<file path="src/rtl/lsu_mem_stage_if.sv">
// Data-cache request/response bus between the LSU (master) and the cache (slave).
// No latency of its own; mem_req_valid is held until mem_req_ready, responses are unthrottled.
interface lsu_mem_stage_if #(
  parameter int XLEN   = 32,
  parameter int ADDR_W = 32
);
  logic                mem_req_valid;
  logic                mem_req_ready;
  logic                mem_we;
  logic [XLEN/8-1:0]   mem_be;
  logic [ADDR_W-1:0]   mem_addr;
  logic [XLEN-1:0]     mem_wdata;
  logic                mem_rsp_valid;
  logic [XLEN-1:0]     mem_rsp_data;

  modport master (
    output mem_req_valid, mem_we, mem_be, mem_addr, mem_wdata,
    input  mem_req_ready, mem_rsp_valid, mem_rsp_data
  );

  modport slave (
    input  mem_req_valid, mem_we, mem_be, mem_addr, mem_wdata,
    output mem_req_ready, mem_rsp_valid, mem_rsp_data
  );
endinterface

</file>
<file path="src/rtl/lsu_mem_stage.sv">
// MEM/WB load-store unit: lane-aligns stores, extracts/extends loads; request 1 cycle after accept, wb 1 cycle after rsp.
// Accepts one op at a time (req_ready only in IDLE), holds the cache request until mem_req_ready, stalls the pipe meanwhile.
module lsu_mem_stage #(
  parameter int XLEN       = 32,
  parameter int ADDR_W     = 32,
  parameter bit BIG_ENDIAN = 1,
  parameter int TIMEOUT    = 255
) (
  input  logic              CLK,
  input  logic              RST_n,
  input  logic              req_valid,
  output logic              req_ready,
  input  logic              req_store,
  input  logic [1:0]        req_size,
  input  logic              req_unsigned,
  input  logic [ADDR_W-1:0] req_addr,
  input  logic [XLEN-1:0]   req_wdata,
  input  logic [4:0]        req_rd,
  input  logic              flush,
  lsu_mem_stage_if.master   bus,
  output logic              wb_valid,
  output logic [4:0]        wb_rd,
  output logic [XLEN-1:0]   wb_data,
  output logic              stall,
  output logic              exc_misaligned,
  output logic              bus_err,
  output logic [ADDR_W-1:0] exc_addr
);
  localparam int NB = XLEN / 8;
  localparam int OB = $clog2(NB);
  localparam int CW = $clog2(TIMEOUT + 1);

  localparam logic [1:0] S_IDLE  = 2'd0;
  localparam logic [1:0] S_REQ   = 2'd1;
  localparam logic [1:0] S_WAIT  = 2'd2;
  localparam logic [1:0] S_DRAIN = 2'd3;

  logic [1:0]        state;
  logic [CW-1:0]     cnt;
  logic [CW-1:0]     cnt_nx;
  logic              cnt_hit;
  logic [ADDR_W-1:0] addr_q;
  logic [4:0]        rd_q;
  logic [1:0]        size_q;
  logic              uns_q;
  logic              store_q;
  logic [OB-1:0]     sh_q;

  logic              accept;
  logic              aligned;
  logic              legal;
  logic [3:0]        nb_acc;
  logic [OB-1:0]     off;
  logic [OB-1:0]     sh;
  logic [NB-1:0]     st_be;
  logic [XLEN-1:0]   st_data;
  logic [XLEN-1:0]   raw;
  logic [XLEN-1:0]   ld_mask;
  logic [XLEN-1:0]   ld_data;
  logic              ld_sign;

  assign req_ready = (state == S_IDLE);
  assign accept    = req_valid & req_ready;
  assign stall     = (state != S_IDLE) | (accept & legal);
  assign cnt_nx    = cnt + CW'(1);
  assign cnt_hit   = (cnt_nx == CW'(TIMEOUT));

  // sh is the lowest lane of the access; BE counts down from the top lane, which
  // wraps cleanly modulo NB because NB is a power of two.
  always_comb begin
    aligned = 1'b1;
    case (req_size)
      2'd0:    aligned = 1'b1;
      2'd1:    aligned = ~req_addr[0];
      2'd2:    aligned = (req_addr[1:0] == 2'b00);
      default: aligned = (req_addr[2:0] == 3'b000);
    endcase
    legal   = aligned & ((req_size != 2'd3) | (XLEN == 64));
    nb_acc  = 4'd1 << req_size;
    off     = req_addr[OB-1:0];
    sh      = BIG_ENDIAN ? (OB'(0) - off - OB'(nb_acc)) : off;
    st_be   = ~({NB{1'b1}} << nb_acc);
    st_be   = st_be << sh;
    st_data = req_wdata & ~({XLEN{1'b1}} << {nb_acc, 3'b000});
    st_data = st_data << {sh, 3'b000};
  end

  always_comb begin
    raw     = bus.mem_rsp_data >> {sh_q, 3'b000};
    ld_mask = ~({XLEN{1'b1}} << (32'd8 << size_q));
    ld_sign = 1'b0;
    case (size_q)
      2'd0:    ld_sign = raw[7];
      2'd1:    ld_sign = raw[15];
      2'd2:    ld_sign = raw[31];
      default: ld_sign = raw[XLEN-1];
    endcase
    ld_data = (raw & ld_mask) | ({XLEN{ld_sign & ~uns_q}} & ~ld_mask);
  end

  always_ff @(posedge CLK or negedge RST_n) begin
    if (!RST_n) begin
      state             <= S_IDLE;
      cnt               <= '0;
      addr_q            <= '0;
      rd_q              <= '0;
      size_q            <= '0;
      uns_q             <= 1'b0;
      store_q           <= 1'b0;
      sh_q              <= '0;
      bus.mem_req_valid <= 1'b0;
      bus.mem_we        <= 1'b0;
      bus.mem_be        <= '0;
      bus.mem_addr      <= '0;
      bus.mem_wdata     <= '0;
      wb_valid          <= 1'b0;
      wb_rd             <= '0;
      wb_data           <= '0;
      exc_misaligned    <= 1'b0;
      bus_err           <= 1'b0;
      exc_addr          <= '0;
    end else begin
      wb_valid       <= 1'b0;
      exc_misaligned <= 1'b0;
      bus_err        <= 1'b0;
      case (state)
        S_IDLE: if (accept) begin
          if (legal) begin
            addr_q            <= req_addr;
            rd_q              <= req_rd;
            size_q            <= req_size;
            uns_q             <= req_unsigned;
            store_q           <= req_store;
            sh_q              <= sh;
            bus.mem_req_valid <= 1'b1;
            bus.mem_we        <= req_store;
            bus.mem_be        <= st_be;
            bus.mem_addr      <= {req_addr[ADDR_W-1:OB], {OB{1'b0}}};
            bus.mem_wdata     <= st_data;
            state             <= S_REQ;
          end else begin
            exc_misaligned <= 1'b1;
            exc_addr       <= req_addr;
          end
        end
        S_REQ: begin
          if (bus.mem_req_ready) begin
            bus.mem_req_valid <= 1'b0;
            cnt               <= '0;
            if (store_q)    state <= S_IDLE;
            else if (flush) state <= S_DRAIN;
            else            state <= S_WAIT;
          end else if (flush) begin
            bus.mem_req_valid <= 1'b0;
            state             <= S_IDLE;
          end
        end
        S_WAIT: begin
          if (bus.mem_rsp_valid) begin
            state <= S_IDLE;
            if (!flush && rd_q != 5'd0) begin
              wb_valid <= 1'b1;
              wb_rd    <= rd_q;
              wb_data  <= ld_data;
            end
          end else begin
            cnt <= cnt_nx;
            // A flush on the expiry cycle is already a drain, so it stays silent.
            if (cnt_hit) begin
              state    <= S_IDLE;
              bus_err  <= ~flush;
              exc_addr <= flush ? exc_addr : addr_q;
            end else if (flush) begin
              state <= S_DRAIN;
            end
          end
        end
        default: begin
          if (bus.mem_rsp_valid) begin
            state <= S_IDLE;
          end else begin
            cnt <= cnt_nx;
            if (cnt_hit) state <= S_IDLE;
          end
        end
      endcase
    end
  end
endmodule

</file>
<file path="src/flat_wrapper.sv">
// flat-port wrapper written by rule: the top's interface ports become plain ports
module lsu_mem_stage_flat 
#(
  parameter int XLEN       = 32,
  parameter int ADDR_W     = 32,
  parameter bit BIG_ENDIAN = 1,
  parameter int TIMEOUT    = 255
)
  (CLK, RST_n, req_valid, req_ready, req_store, req_size, req_unsigned, req_addr, req_wdata, req_rd, flush, wb_valid, wb_rd, wb_data, stall, exc_misaligned, bus_err, exc_addr, bus_mem_req_valid, bus_mem_we, bus_mem_be, bus_mem_addr, bus_mem_wdata, bus_mem_req_ready, bus_mem_rsp_valid, bus_mem_rsp_data);
  lsu_mem_stage_if #(.XLEN(XLEN), .ADDR_W(ADDR_W)) bus_i ();
  input  logic CLK;
  input  logic RST_n;
  input  logic req_valid;
  output logic req_ready;
  input  logic req_store;
  input  logic [1:0] req_size;
  input  logic req_unsigned;
  input  logic [ADDR_W-1:0] req_addr;
  input  logic [XLEN-1:0] req_wdata;
  input  logic [4:0] req_rd;
  input  logic flush;
  output logic wb_valid;
  output logic [4:0] wb_rd;
  output logic [XLEN-1:0] wb_data;
  output logic stall;
  output logic exc_misaligned;
  output logic bus_err;
  output logic [ADDR_W-1:0] exc_addr;
  output wire logic [$bits(bus_i.mem_req_valid)-1:0] bus_mem_req_valid;
  output wire logic [$bits(bus_i.mem_we)-1:0] bus_mem_we;
  output wire logic [$bits(bus_i.mem_be)-1:0] bus_mem_be;
  output wire logic [$bits(bus_i.mem_addr)-1:0] bus_mem_addr;
  output wire logic [$bits(bus_i.mem_wdata)-1:0] bus_mem_wdata;
  input wire logic [$bits(bus_i.mem_req_ready)-1:0] bus_mem_req_ready;
  input wire logic [$bits(bus_i.mem_rsp_valid)-1:0] bus_mem_rsp_valid;
  input wire logic [$bits(bus_i.mem_rsp_data)-1:0] bus_mem_rsp_data;
  assign bus_mem_req_valid = bus_i.mem_req_valid;
  assign bus_mem_we = bus_i.mem_we;
  assign bus_mem_be = bus_i.mem_be;
  assign bus_mem_addr = bus_i.mem_addr;
  assign bus_mem_wdata = bus_i.mem_wdata;
  assign bus_i.mem_req_ready = bus_mem_req_ready;
  assign bus_i.mem_rsp_valid = bus_mem_rsp_valid;
  assign bus_i.mem_rsp_data = bus_mem_rsp_data;
  lsu_mem_stage #(.XLEN(XLEN), .ADDR_W(ADDR_W), .BIG_ENDIAN(BIG_ENDIAN), .TIMEOUT(TIMEOUT)) u_core (.CLK(CLK), .RST_n(RST_n), .req_valid(req_valid), .req_ready(req_ready), .req_store(req_store), .req_size(req_size), .req_unsigned(req_unsigned), .req_addr(req_addr), .req_wdata(req_wdata), .req_rd(req_rd), .flush(flush), .bus(bus_i), .wb_valid(wb_valid), .wb_rd(wb_rd), .wb_data(wb_data), .stall(stall), .exc_misaligned(exc_misaligned), .bus_err(bus_err), .exc_addr(exc_addr));
endmodule
</file>
<file path="config.mk">
export PLATFORM = ihp-sg13g2
export DESIGN_NAME = lsu_mem_stage_flat
export DESIGN_NICKNAME = d
export VERILOG_FILES = /design/src/rtl/lsu_mem_stage_if.sv /design/src/rtl/lsu_mem_stage.sv /design/src/flat_wrapper.sv
export SDC_FILE = /design/constraint.sdc
export NUM_CORES = 1
export LEC_CHECK = 0
export BUFFER_PORTS_ARGS = -buffer_cell sg13g2_buf_2
export CORE_ASPECT_RATIO = 1.2
export CORE_MARGIN = 20
export CORE_UTILIZATION = 40
export DETAILED_ROUTE_END_ITERATION = 10
export PLACE_DENSITY = 0.64
export SLEW_MARGIN = 20
export SYNTH_ARGS = -nofsm -noshare
export SYNTH_HDL_FRONTEND = slang
export SYNTH_SLANG_ARGS = --single-unit
</file>
<file path="constraint.sdc">
create_clock -name CLK -period 1.93 [get_ports CLK]
set_input_delay 0.193 -clock CLK [delete_from_list [all_inputs] [get_ports CLK]]
set_output_delay 0.193 -clock CLK [all_outputs]
set_load 0.1 [all_outputs]
</file>
==> reports/qor.yml, run 1 <==
n_antenna_cell: 0
synth-warning-count: 1
critPathMaxFanout: 8
cp_data_arrival_time_ns: 1.73
grt_start_max_net_pins: 17
total_of_flip_flops_plus_latches_after_synthesis: 162
worstPathRequired_ns: 2.17
power_density_nw_per_um2: 1000
initialDrtViolationCount: 421
achievable-frequency_mhz: 671
clock_sink_count: 162
synth_cell_types: 32
clock_latency_of_the_later_clocked_register_in_the_worst_skew_pair_ns: 0.37
leakage_uw: 1.25
cp-end-kind: "flip-flop"
max_slew_margin_pct: 80.5
area_of_the_core_region_um2: 36600
port_buffers: 252
worst_setup_path_start_kind: "flip-flop"
outcome: "complete, but fails checks"
route.vias.total: 7133
detail_route.wl_per_cell_um: 31.5
syn_avg_cell_area_um2: 17.6
ir_worst_vdd_mv: 18.0
nNetsFinal: 1287
reg2reg_depth: 8
setup_repair_after_global_routing_missed_its_margin: "no"
tritoncts.num_buffers: 49
tns_ns: 0
setup_crit_path_kind: "flip-flop to flip-flop"
num_rows: 55
detail_route.wirelength.metal2_mm: 19.8
syn_inst: 848
wl_metal4_um: 793
floorplan.die_area_um2: 54500
fanout_violations: 1
timing.hold.worst_path_depth: 2
violated_checks: "fanout limit"
synth_area_leader_cell: "sg13g2_dfrbpq_1"
grt_most_used_layer: "Metal2"
hold_class: "primary input to flip-flop"
cts_htree_levels: 5
grt_use_total_pct: 8.93
clk_transition_reported_paths_ns: 0.03
global_placer_s_final_weighted_congestion: 0.589
dp_hpwl_mm: 29.6
detail-route-antenna-nets: 0
timing.max_cap.violations: 0
placed_cells: 1111
fin_skew_ns: 0.00595
fin_crit_sh_pct: 77.2
use_metal3_pct: 14.1
max_clock_buf_depth: 3
total_metal3_wirelength_after_detailed_routing_mm: 16.4
synth-seq-area-share_pct: 53.1
syn2layout_area_growth_pct: 25.8
io-pin-count: 255
worstMarginPinSlew_ns: 0.489
groute.layer.metal2.usage_pct: 22.7
final_cell_count_without_fillers: 1176
hold_violations: 0
timing.final.crit_period_ns: 1.49
synth_top_cell_area_share_pct: 53.1
start_util_pct: 40.8
timing.final.setup_violations: 0
synth_top_cells_by_count: "sg13g2_dfrbpq_1 (162), sg13g2_o21ai_1 (96), sg13g2_mux2_1 (86)"
tap_cells: 0
avgViaCountPerCell: 6.07
final_layout_size_suffix_gt1_share_pct: 27.4
synth.area.top_cells: "sg13g2_dfrbpq_1 (53%), sg13g2_mux2_1 (10%), sg13g2_a22oi_1 (6.2%)"
wire_length_of_the_first_global_routing_pass_mm: 54.9
fp.dieH_um: 252
clockRootBuffer: "sg13g2_buf_8"
grt.overflow.total: 0
router_iterations_before_antenna_repair: 5
synth_most_common_cell: "sg13g2_dfrbpq_1"
synthFlopType: "sg13g2_dfrbpq_1"
global_route.usage.metal4_pct: 0
post_cts_resized: 0
antenna_violations_before_repair: 0
number_of_global_route_vias_before_repair: 7364
finalWirelength_mm: 37.0
die-width_um: 217
drv_slew: 0
remaining_drc_errors: 0
cts_tree: "done"
post_synth_instance_area_um2: 15000
[final cells by class]
type / count / area [um2]
flip-flops and latches: 162 / 7940
repair buffers: 371 / 3300
clock inverters: 2 / 10.9
inverters: 62 / 343
tie cells: 2 / 14.5
clock buffers: 49 / 1500
fillers: 2105 / 17800
multi-input cells: 528 / 5700
[registers in the layout, summed over array words and instances (netlist names), 2 cells and up]
register / cells
u_core.bus.mem_wdata: 32
u_core.exc_addr: 32
u_core.wb_data: 32
u_core.addr_q: 31
u_core.cnt: 8
u_core.rd_q: 5
u_core.wb_rd: 5
u_core.bus.mem_be: 4
u_core.sh_q: 2
u_core.size_q: 2
u_core.state: 2
[critical path, cell delays in order (launching register included)]
cell	delay (ns)
sg13g2_dfrbpq_1	0.22
sg13g2_nand2b_1	0.15
sg13g2_buf_1	0.20
sg13g2_buf_1	0.17
sg13g2_buf_1	0.20
sg13g2_buf_1	0.19
sg13g2_nand2b_1	0.09
sg13g2_o21ai_1	0.06
sg13g2_a22oi_1	0.07
[repair_timing]
action | 4_1_cts | 5_1_grt
endpoints found under the hold margin | 8 | 5
setup buffers | 0 | 0
hold buffers | 9 | 5
setup endpoints to repair | 0 | 0
[per-stage QoR]
| step | setup slack, ns | power (uW) | utilization [%] | hold slack [ns] | area, um2 |
|---|---|---|---|---|---|
| after floorplan | 0.444 | 13700 | - | 0.251 | 15000 |
| after global placement | 0.398 | 15300 | 46.6 | 0.272 | 17100 |
| after detailed placement | 0.372 | 15300 | 46.6 | 0.276 | 17100 |
| after CTS | 0.449 | 19000 | 51.1 | 0.0000961 | 18700 |
| after global routing | 0.313 | 19600 | 51.4 | 0.000495 | 18800 |
| final | 0.440 | 18900 | 51.4 | 0.0278 | 18800 |
[kinds of logic (layout without fill, tap and decap cells)]
kind of cell              Yosys count  after routing  synth area share [%]
muxes                              86             86                  10.4
and+or+nand+nor                   235            235                  13.7
AOI/OAI and AO/OA                 200            200                  13.3
other                               1              2                0.0485
xor gates and xnor gates            7              7                 0.680
buffers and inverters             157            484                  8.77
DFF                               162            162                  53.1
[per-layer routing]
metal	share of wire, %	vias up
Metal1	-	3669
Metal2	54	3334
Metal3	44	130
Metal4	2.1	0
Metal5	0	-
[final timing paths]
check | startpoint | end | slack, ns
worst max-delay path | u_core.state[0]$_DFFE_PN0P_ | u_core.exc_addr[5]$_DFFE_PN0P_ | 0.44
worst min-delay path | req_addr[30] | u_core.addr_q[30]$_DFFE_PN0P_ | 0.03
worst max register to register | u_core.state[0]$_DFFE_PN0P_ | u_core.exc_addr[5]$_DFFE_PN0P_ | 0.44
worst min register to register | u_core.bus.mem_wdata[12]$_DFFE_PN0P_ | u_core.bus.mem_wdata[12]$_DFFE_PN0P_ | 0.28
max in group asynchronous | RST_n | u_core.addr_q[10]$_DFFE_PN0P_ | 1.18
min in group asynchronous | RST_n | u_core.wb_data[23]$_DFFE_PN0P_ | 0.26
[layout by cell type, fill, tap and decap left out, types with 3 or more instances in the layout]
cell type and n:
sg13g2_nand3_1 40, sg13g2_buf_2 260, sg13g2_a21o_1 5, sg13g2_or2_1 10
sg13g2_inv_1 63, sg13g2_buf_8 33, sg13g2_mux2_1 86, sg13g2_xor2_1 4
sg13g2_nor4_1 3, sg13g2_and4_1 3, sg13g2_buf_16 16, sg13g2_dlygate4sd3_1 14
sg13g2_nor2_1 22, sg13g2_dfrbpq_1 162, sg13g2_nor3_1 3, sg13g2_xnor2_1 3
sg13g2_nor2_2 4, sg13g2_nand2b_1 50, sg13g2_a22oi_1 85, sg13g2_o21ai_1 96
sg13g2_buf_1 96, sg13g2_and2_1 10, sg13g2_nand2_1 61, sg13g2_a21oi_1 12
sg13g2_nor2b_1 23
[where the power goes]
group	total (uW)	internal, uW	switching [uW]
clock	3580	2460	1120
sequential	7240	6600	643
combinational	8040	1800	6240
total	18900	10900	8000
Note: power is estimated with default switching activity, not from simulation.
==> run 2, diff against run 1 <==
--- a/config.mk
+++ b/config.mk
@@ -10,7 +10,7 @@
 export CORE_MARGIN = 20
 export CORE_UTILIZATION = 40
 export DETAILED_ROUTE_END_ITERATION = 10
-export PLACE_DENSITY = 0.64
+export PLACE_DENSITY = 0.67
 export SLEW_MARGIN = 20
 export SYNTH_ARGS = -nofsm -noshare
 export SYNTH_HDL_FRONTEND = slang
==> constraint.sdc (replaced) <==
create_clock -name CLK -period 1.2 [get_ports CLK]
set_input_delay 0.12 -clock CLK [delete_from_list [all_inputs] [get_ports CLK]]
set_output_delay 0.12 -clock CLK [all_outputs]
set_load 0.1 [all_outputs]
==> run 2 against run 1 <==
The run still ends with fanout limit unresolved; register-to-register slack got worse by 0.37 ns; count of clock-buffer cells in the layout did not move; hold slack got worse by 0.0013 ns; core utilization rose by 5.0 points; die area did not move; clock power rose by 61%; flip-flop and latch count did not move; combinational power rose by 69%; sequential power rose by 60%; setup slack got worse by 0.37 ns; critical endpoint is now u_core.exc_addr[13]$_DFFE_PN0P_; largest power group unchanged; highest routed layer unchanged.
==> reports/qor.yml, run 2 (synthesis gave the netlist of run 1 again) <==
outcome: "complete, but fails checks"
violated_checks: "fanout limit"
clockRootBuffer: "sg13g2_buf_8"
fp.dieH_um: 252  # unchanged
detail-route-antenna-nets: 0  # unchanged
most_frequent_cells_in_the_layout: "sg13g2_buf_2 (285), sg13g2_dfrbpq_1 (160), sg13g2_o21ai_1 (96)"
syn2layout_area_growth_pct: 38.1
critPathMaxFanout: 8  # unchanged
power_density_nw_per_um2: 1500  # +49%
worstPathRequired_ns: 1.44  # -0.73 ns
clock_latency_of_the_later_clocked_register_in_the_worst_skew_pair_ns: 0.37  # about the same
global_placer_s_final_weighted_congestion: 0.598  # +1.5%
worst-path-buf-inv: 3  # -1
wire_length_of_the_first_global_routing_pass_mm: 57.4  # +4.5%
grt_start_max_net_pins: 17  # unchanged
final_layout_size_suffix_gt1_share_pct: 30.8  # +3.4 points
layout.core_utilization_pct: 56.4  # +5.0 points
n_antenna_cell: 0  # unchanged
initialDrtViolationCount: 356  # -15%
hold_violations: 0  # unchanged
grt.overflow.total: 0  # unchanged
cts_tree: "done"
drv_slew: 0  # unchanged
tap_cells: 0  # unchanged
hold_class: "primary input to flip-flop"
start_util_pct: 40.8  # unchanged
cp_data_arrival_time_ns: 1.37  # -0.36 ns
dpl_worst_slack_ns: -0.0544  # -0.427 ns
dp_hpwl_mm: 30.3  # +2.3%
route.vias.total: 7491  # +5.0%
cp-end-kind: "flip-flop"
largest_registers: "u_core.bus.mem_wdata: 32 flops, u_core.exc_addr: 32 flops, u_core.wb_data: 32 flops"
clk_transition_reported_paths_ns: 0.03  # about the same
max_clock_buf_depth: 3  # unchanged
post-route-worst-setup-slack_ns: 0.0687  # -0.371 ns
num_rows: 55  # unchanged
number_of_global_route_vias_before_repair: 7734  # +5.0%
antenna_violations_before_repair: 0  # unchanged
achievable-frequency_mhz: 884  # +32%
io-pin-count: 255  # unchanged
max_slew_margin_pct: 90.4  # +9.9 points
cpMaxStageDelayCell: "sg13g2_dfrbpq_2"
tns_ns: 0  # unchanged
avgViaCountPerCell: 5.83  # -3.9%
tritoncts.num_buffers: 49  # unchanged
nNetsFinal: 1396  # +8.5%
router_iterations_before_antenna_repair: 4  # -1
finalWirelength_mm: 38.6  # +4.3%
die-width_um: 217  # unchanged
rrSetupSlack_ns: 0.07  # -0.37 ns
floorplan.die_area_um2: 54500  # unchanged
clock_sink_count: 162  # unchanged
fin_skew_ns: 0.0123  # +0.00634 ns
layout.cells.most_common: "sg13g2_buf_2"
cp_common_cell: "sg13g2_buf_4"
grt_use_total_pct: 9.31  # +0.39 points
worstMarginPinSlew_ns: 0.241  # -0.248 ns
detail_route.wl_per_cell_um: 30.0  # -4.5%
timing.final.crit_period_ns: 1.13  # -0.359 ns
leakage_uw: 1.19  # -4.9%
port_buffers: 252  # unchanged
worst_setup_path_start_kind: "flip-flop"
timing.critical_path.slowest_cell_delay_ns: 0.20  # -0.02 ns
remaining_drc_errors: 0  # unchanged
ir_worst_vdd_mv: 22.4  # +24%
area_of_the_core_region_um2: 36600  # unchanged
fin_crit_sh_pct: 94.3  # +17 points
setup_crit_path_kind: "flip-flop to flip-flop"
fanout_violations: 1  # unchanged
timing.critical_path.cells: "nand2b_1 > buf_4 > nand2b_2 > buf_8 > buf_4 > o21ai_1 > a22oi_1"
timing.final.setup_violations: 0  # unchanged
timing.max_cap.violations: 0  # unchanged
cpLargestDelayFamily: "buffers and inverters"
cts_htree_levels: 5  # unchanged
[run 2: changes by cell type in the layout (fill, tap and decap cells not counted), sizes merged]
cell,change
buf,+60
dlygate4sd3,+49
[run 2: layer usage]
metal | global-route usage (%) | routed length [um] | vias to the layer above
Metal1 | - | - | 3889
Metal2 | 24.3 | 20600 | 3414
Metal3 | 14.0 | 16500 | 188
Metal4 | 0.331 | 1530 | 0
Metal5 | 0 | 0 | -
[run 2: worst paths after layout]
kind | cells past startpoint | to | from
worst min register to register | 2 | u_core.bus.mem_wdata[3]$_DFFE_PN0P_ | u_core.bus.mem_wdata[3]$_DFFE_PN0P_
max in group asynchronous | 3 | u_core.bus.mem_wdata[15]$_DFFE_PN0P_ | RST_n
worst max-delay path | 7 | u_core.exc_addr[13]$_DFFE_PN0P_ | u_core.state[0]$_DFFE_PN0P_
worst max register to register | 7 | u_core.exc_addr[13]$_DFFE_PN0P_ | u_core.state[0]$_DFFE_PN0P_
min in group asynchronous | 1 | u_core.bus.mem_wdata[8]$_DFFE_PN0P_ | RST_n
worst min-delay path | 2 | u_core.addr_q[0]$_DFFE_PN0P_ | req_addr[0]
[run 2: what timing repair did]
| action | CTS | global route |
|---|---|---|
| pin swaps | 2 | 7 |
| gates resized for setup | 6 | 16 |
| endpoints found under the hold margin | 75 | 0 |
| endpoints found under the setup margin | 28 | 53 |
| hold buffers | 63 | 0 |
| setup buffers | 1 | 10 |
[run 2: cell type report]
class	count	area, um2
Tie cell	2	14.5
Clock inverter	2	10.9
Fill cell	1895	16000
Clock buffer	49	1500
Inverter	62	343
Timing Repair Buffer	480	5120
Multi-Input combinational cell	528	5720
Sequential cell	162	7940
[run 2: through the flow]
stage	area, um2	power, uW	hold slack [ns]	std cells
after floorplan	15000	22000	0.178	849
after global placement	17900	25000	0.273	1160
after detailed placement	17900	25100	0.276	1160
after CTS	20500	31000	0.00967	1275
after global routing	20600	32100	0.0122	1285
final	20600	31000	0.0265	1285
[run 2: power breakdown]
group	internal (uW)	switching [uW]
registers	10600	1020
logic	3360	10200
clock network	3960	1800
==> run 3, diff against run 2 <==
--- a/config.mk
+++ b/config.mk
@@ -5,11 +5,12 @@
 export SDC_FILE = /design/constraint.sdc
 export NUM_CORES = 1
 export LEC_CHECK = 0
-export BUFFER_PORTS_ARGS = -buffer_cell sg13g2_buf_2
+export BUFFER_PORTS_ARGS = -buffer_cell sg13g2_buf_4
 export CORE_ASPECT_RATIO = 1.2
 export CORE_MARGIN = 20
 export CORE_UTILIZATION = 40
 export DETAILED_ROUTE_END_ITERATION = 10
+export GPL_TIMING_DRIVEN = 0
 export PLACE_DENSITY = 0.67
 export SLEW_MARGIN = 20
 export SYNTH_ARGS = -nofsm -noshare
==> run 3 against run 2 <==
The flow finishes with violations (fanout limit, setup timing); sequential share of layout area shrank 5.0 points; largest cell class is now non-clock buffers; clock power grew 1%; hold slack gained 0.015 ns; via count grew 7.1%; core utilization grew 8.6 points.
==> reports/qor.yml, run 3 (synthesis gave the netlist of run 1 again) <==
initialDrtViolationCount: 439  # +23%
avgViaCountPerCell: 6.01  # +3.0%
clk_transition_reported_paths_ns: 0.03  # about the same
layout.cells.most_common: "sg13g2_buf_4"
area_of_the_core_region_um2: 36600  # unchanged
fanout_violations: 1  # unchanged
remaining_drc_errors: 0  # unchanged
nNetsFinal: 1447  # +3.7%
drv_slew: 0  # unchanged
wire_length_of_the_first_global_routing_pass_mm: 65.5  # +14%
cts_tree: "done"
route.vias.total: 8023  # +7.1%
die-width_um: 217  # unchanged
ir_worst_vdd_mv: 22.6  # +0.74%
cp-end-kind: "flip-flop"
hold_violations: 0  # unchanged
final_layout_size_suffix_gt1_share_pct: 33.5  # +2.7 points
fin_skew_ns: 0.00561  # -0.00667 ns
tap_cells: 0  # unchanged
syn2layout_area_growth_pct: 59.1
most_frequent_cells_in_the_layout: "sg13g2_buf_4 (264), sg13g2_dfrbpq_1 (153), sg13g2_buf_1 (109)"
max_slew_margin_pct: 89.2  # -1.2 points
finalWirelength_mm: 44.7  # +16%
antenna_violations_before_repair: 0  # unchanged
grt.overflow.total: 0  # unchanged
max_clock_buf_depth: 3  # unchanged
port_buffers: 251  # -0.40%
clockRootBuffer: "sg13g2_buf_8"
clock_sink_count: 162  # unchanged
worstMarginPinSlew_ns: 0.270  # +0.0290 ns
setup_repair_after_global_routing_missed_its_margin: "yes"
multi_input_comb_area_um2: 5800  # +1.4%
fillers: 1688  # -11%
fin_worst_hold_slack_ns: 0.0414  # +0.0149 ns
reg2reg_depth: 8  # +1
cp_data_arrival_time_ns: 1.51  # +0.14 ns
timing.max_cap.violations: 0  # unchanged
detail_route.wl_per_cell_um: 33.5  # +11%
io-pin-count: 255  # unchanged
fin_crit_sh_pct: 105  # +11 points
achievable-frequency_mhz: 790  # -11%
setup_crit_path_kind: "flip-flop to flip-flop"
critPathMaxFanout: 8  # unchanged
detail-route-antenna-nets: 0  # unchanged
router_iterations_before_antenna_repair: 5  # +1
floorplan.die_area_um2: 54500  # unchanged
outcome: "complete, but fails checks"
grt_start_max_net_pins: 17  # unchanged
worst_setup_path_start_kind: "flip-flop"
leakage_uw: 1.07  # -9.4%
timing.hold.worst_path_depth: 4  # +2
grt_use_total_pct: 10.8  # +1.5 points
timing.final.setup_violations: 36  # +36
timing.final.crit_period_ns: 1.27  # +0.134 ns
power_density_nw_per_um2: 1410  # -6.0%
largest_registers: "u_core.bus.mem_wdata: 32 flops, u_core.exc_addr: 32 flops, u_core.wb_data: 32 flops"
violated_checks: "fanout limit, setup timing"
tritoncts.num_buffers: 49  # unchanged
clock_latency_of_the_later_clocked_register_in_the_worst_skew_pair_ns: 0.37  # about the same
fp.dieH_um: 252  # unchanged
layout.core_utilization_pct: 65.0  # +8.6 points
dp_hpwl_mm: 33.2  # +9.4%
num_rows: 55  # unchanged
n_antenna_cell: 0  # unchanged
worstPathRequired_ns: 1.44  # about the same
global_placer_s_final_weighted_congestion: 0.600  # +0.30%
sequential_cell_area_um2: 7950  # +0.16%
post-route-worst-setup-slack_ns: -0.0655  # -0.134 ns
cts_htree_levels: 5  # unchanged
hold_class: "primary input to flip-flop"
number_of_global_route_vias_before_repair: 8504  # +10%
start_util_pct: 40.8  # unchanged
[run 3: changes by cell type in the layout (fill, tap and decap cells not counted), moves of 7 or more]
cell	delta
sg13g2_buf_2	-261
sg13g2_buf_4	+241
sg13g2_buf_16	+28
sg13g2_buf_1	+22
sg13g2_buf_8	+19
sg13g2_nand2_1	-8
sg13g2_nand2_2	+8
sg13g2_dfrbpq_1	-7
sg13g2_dfrbpq_2	+7
[run 3: final cells by class]
| type | instances | share of cell area (%) |
|---|---|---|
| flip-flops and latches | 162 | 33.4 |
| repair buffers | 442 | 28.4 |
| multi-input cells | 528 | 24.4 |
| clock buffers | 49 | 6.32 |
| plain buffers | 89 | 5.91 |
| inverters | 62 | 1.48 |
| tie cells | 2 | 0.0610 |
| clock inverters | 2 | 0.0458 |
[run 3: repair_timing]
item | in CTS | in global routing
setup endpoints to repair | 141 | 142
setup buffers | 30 | 22
pin swaps | 40 | 40
hold endpoints to repair | 88 | 0
gates resized for setup | 151 | 64
hold buffers | 65 | 0
gates cloned | 0 | 0
[run 3: routing by layer]
metal	wire [um]	part of all wire [%]	GRT usage, %	vias up
Metal1	-	-	-	3991
Metal2	23800	53	27.5	3812
Metal3	19000	42	16.2	220
Metal4	1990	4.4	0.903	0
Metal5	0	0	0	-
[run 3: metrics by stage]
| step | power [uW] | setup WS [ns] | instances | instance area [um2] | TNS, ns |
|---|---|---|---|---|---|
| final | 33500 | -0.0655 | 1336 | 23800 | -0.605 |
| after global routing | 34700 | -0.121 | 1336 | 23800 | -5.21 |
| after CTS | 33200 | -0.0718 | 1324 | 23200 | -2.85 |
| after detailed placement | 26500 | -0.727 | 1179 | 19200 | -61.37 |
| after global placement | 26200 | -0.332 | 1100 | 18600 | -42.98 |
| after floorplan | 22000 | -0.285 | 849 | 15000 | -22.16 |
[run 3: critical path, stage by stage, from the launching register on]
cell	delay, ns
sg13g2_dfrbpq_1	0.21
sg13g2_and4_1	0.17
sg13g2_and4_2	0.20
sg13g2_nand2b_1	0.10
sg13g2_buf_8	0.11
sg13g2_buf_16	0.08
sg13g2_buf_16	0.07
sg13g2_o21ai_1	0.11
sg13g2_a22oi_1	0.09
[run 3: where the power goes]
part,internal [uW],switching [uW],total [uW]
clock network,3960,1880,5840
registers,10600,1050,11700
logic,5280,10700,16000
[run 3: final timing paths]
check	from	end	slack, ns
setup reg to reg	u_core.cnt[2]$_DFFE_PN0P_	u_core.exc_addr[20]$_DFFE_PN0P_	-0.07
hold reg to reg	u_core.bus.mem_wdata[30]$_DFFE_PN0P_	u_core.bus.mem_wdata[30]$_DFFE_PN0P_	0.28
max in group asynchronous	RST_n	u_core.exc_addr[13]$_DFFE_PN0P_	0.15
min in group asynchronous	RST_n	u_core.exc_addr[1]$_DFFE_PN0P_	0.33
setup / recovery	u_core.cnt[2]$_DFFE_PN0P_	u_core.exc_addr[20]$_DFFE_PN0P_	-0.07
hold / removal	bus_mem_req_ready	u_core.state[0]$_DFFE_PN0P_	0.04
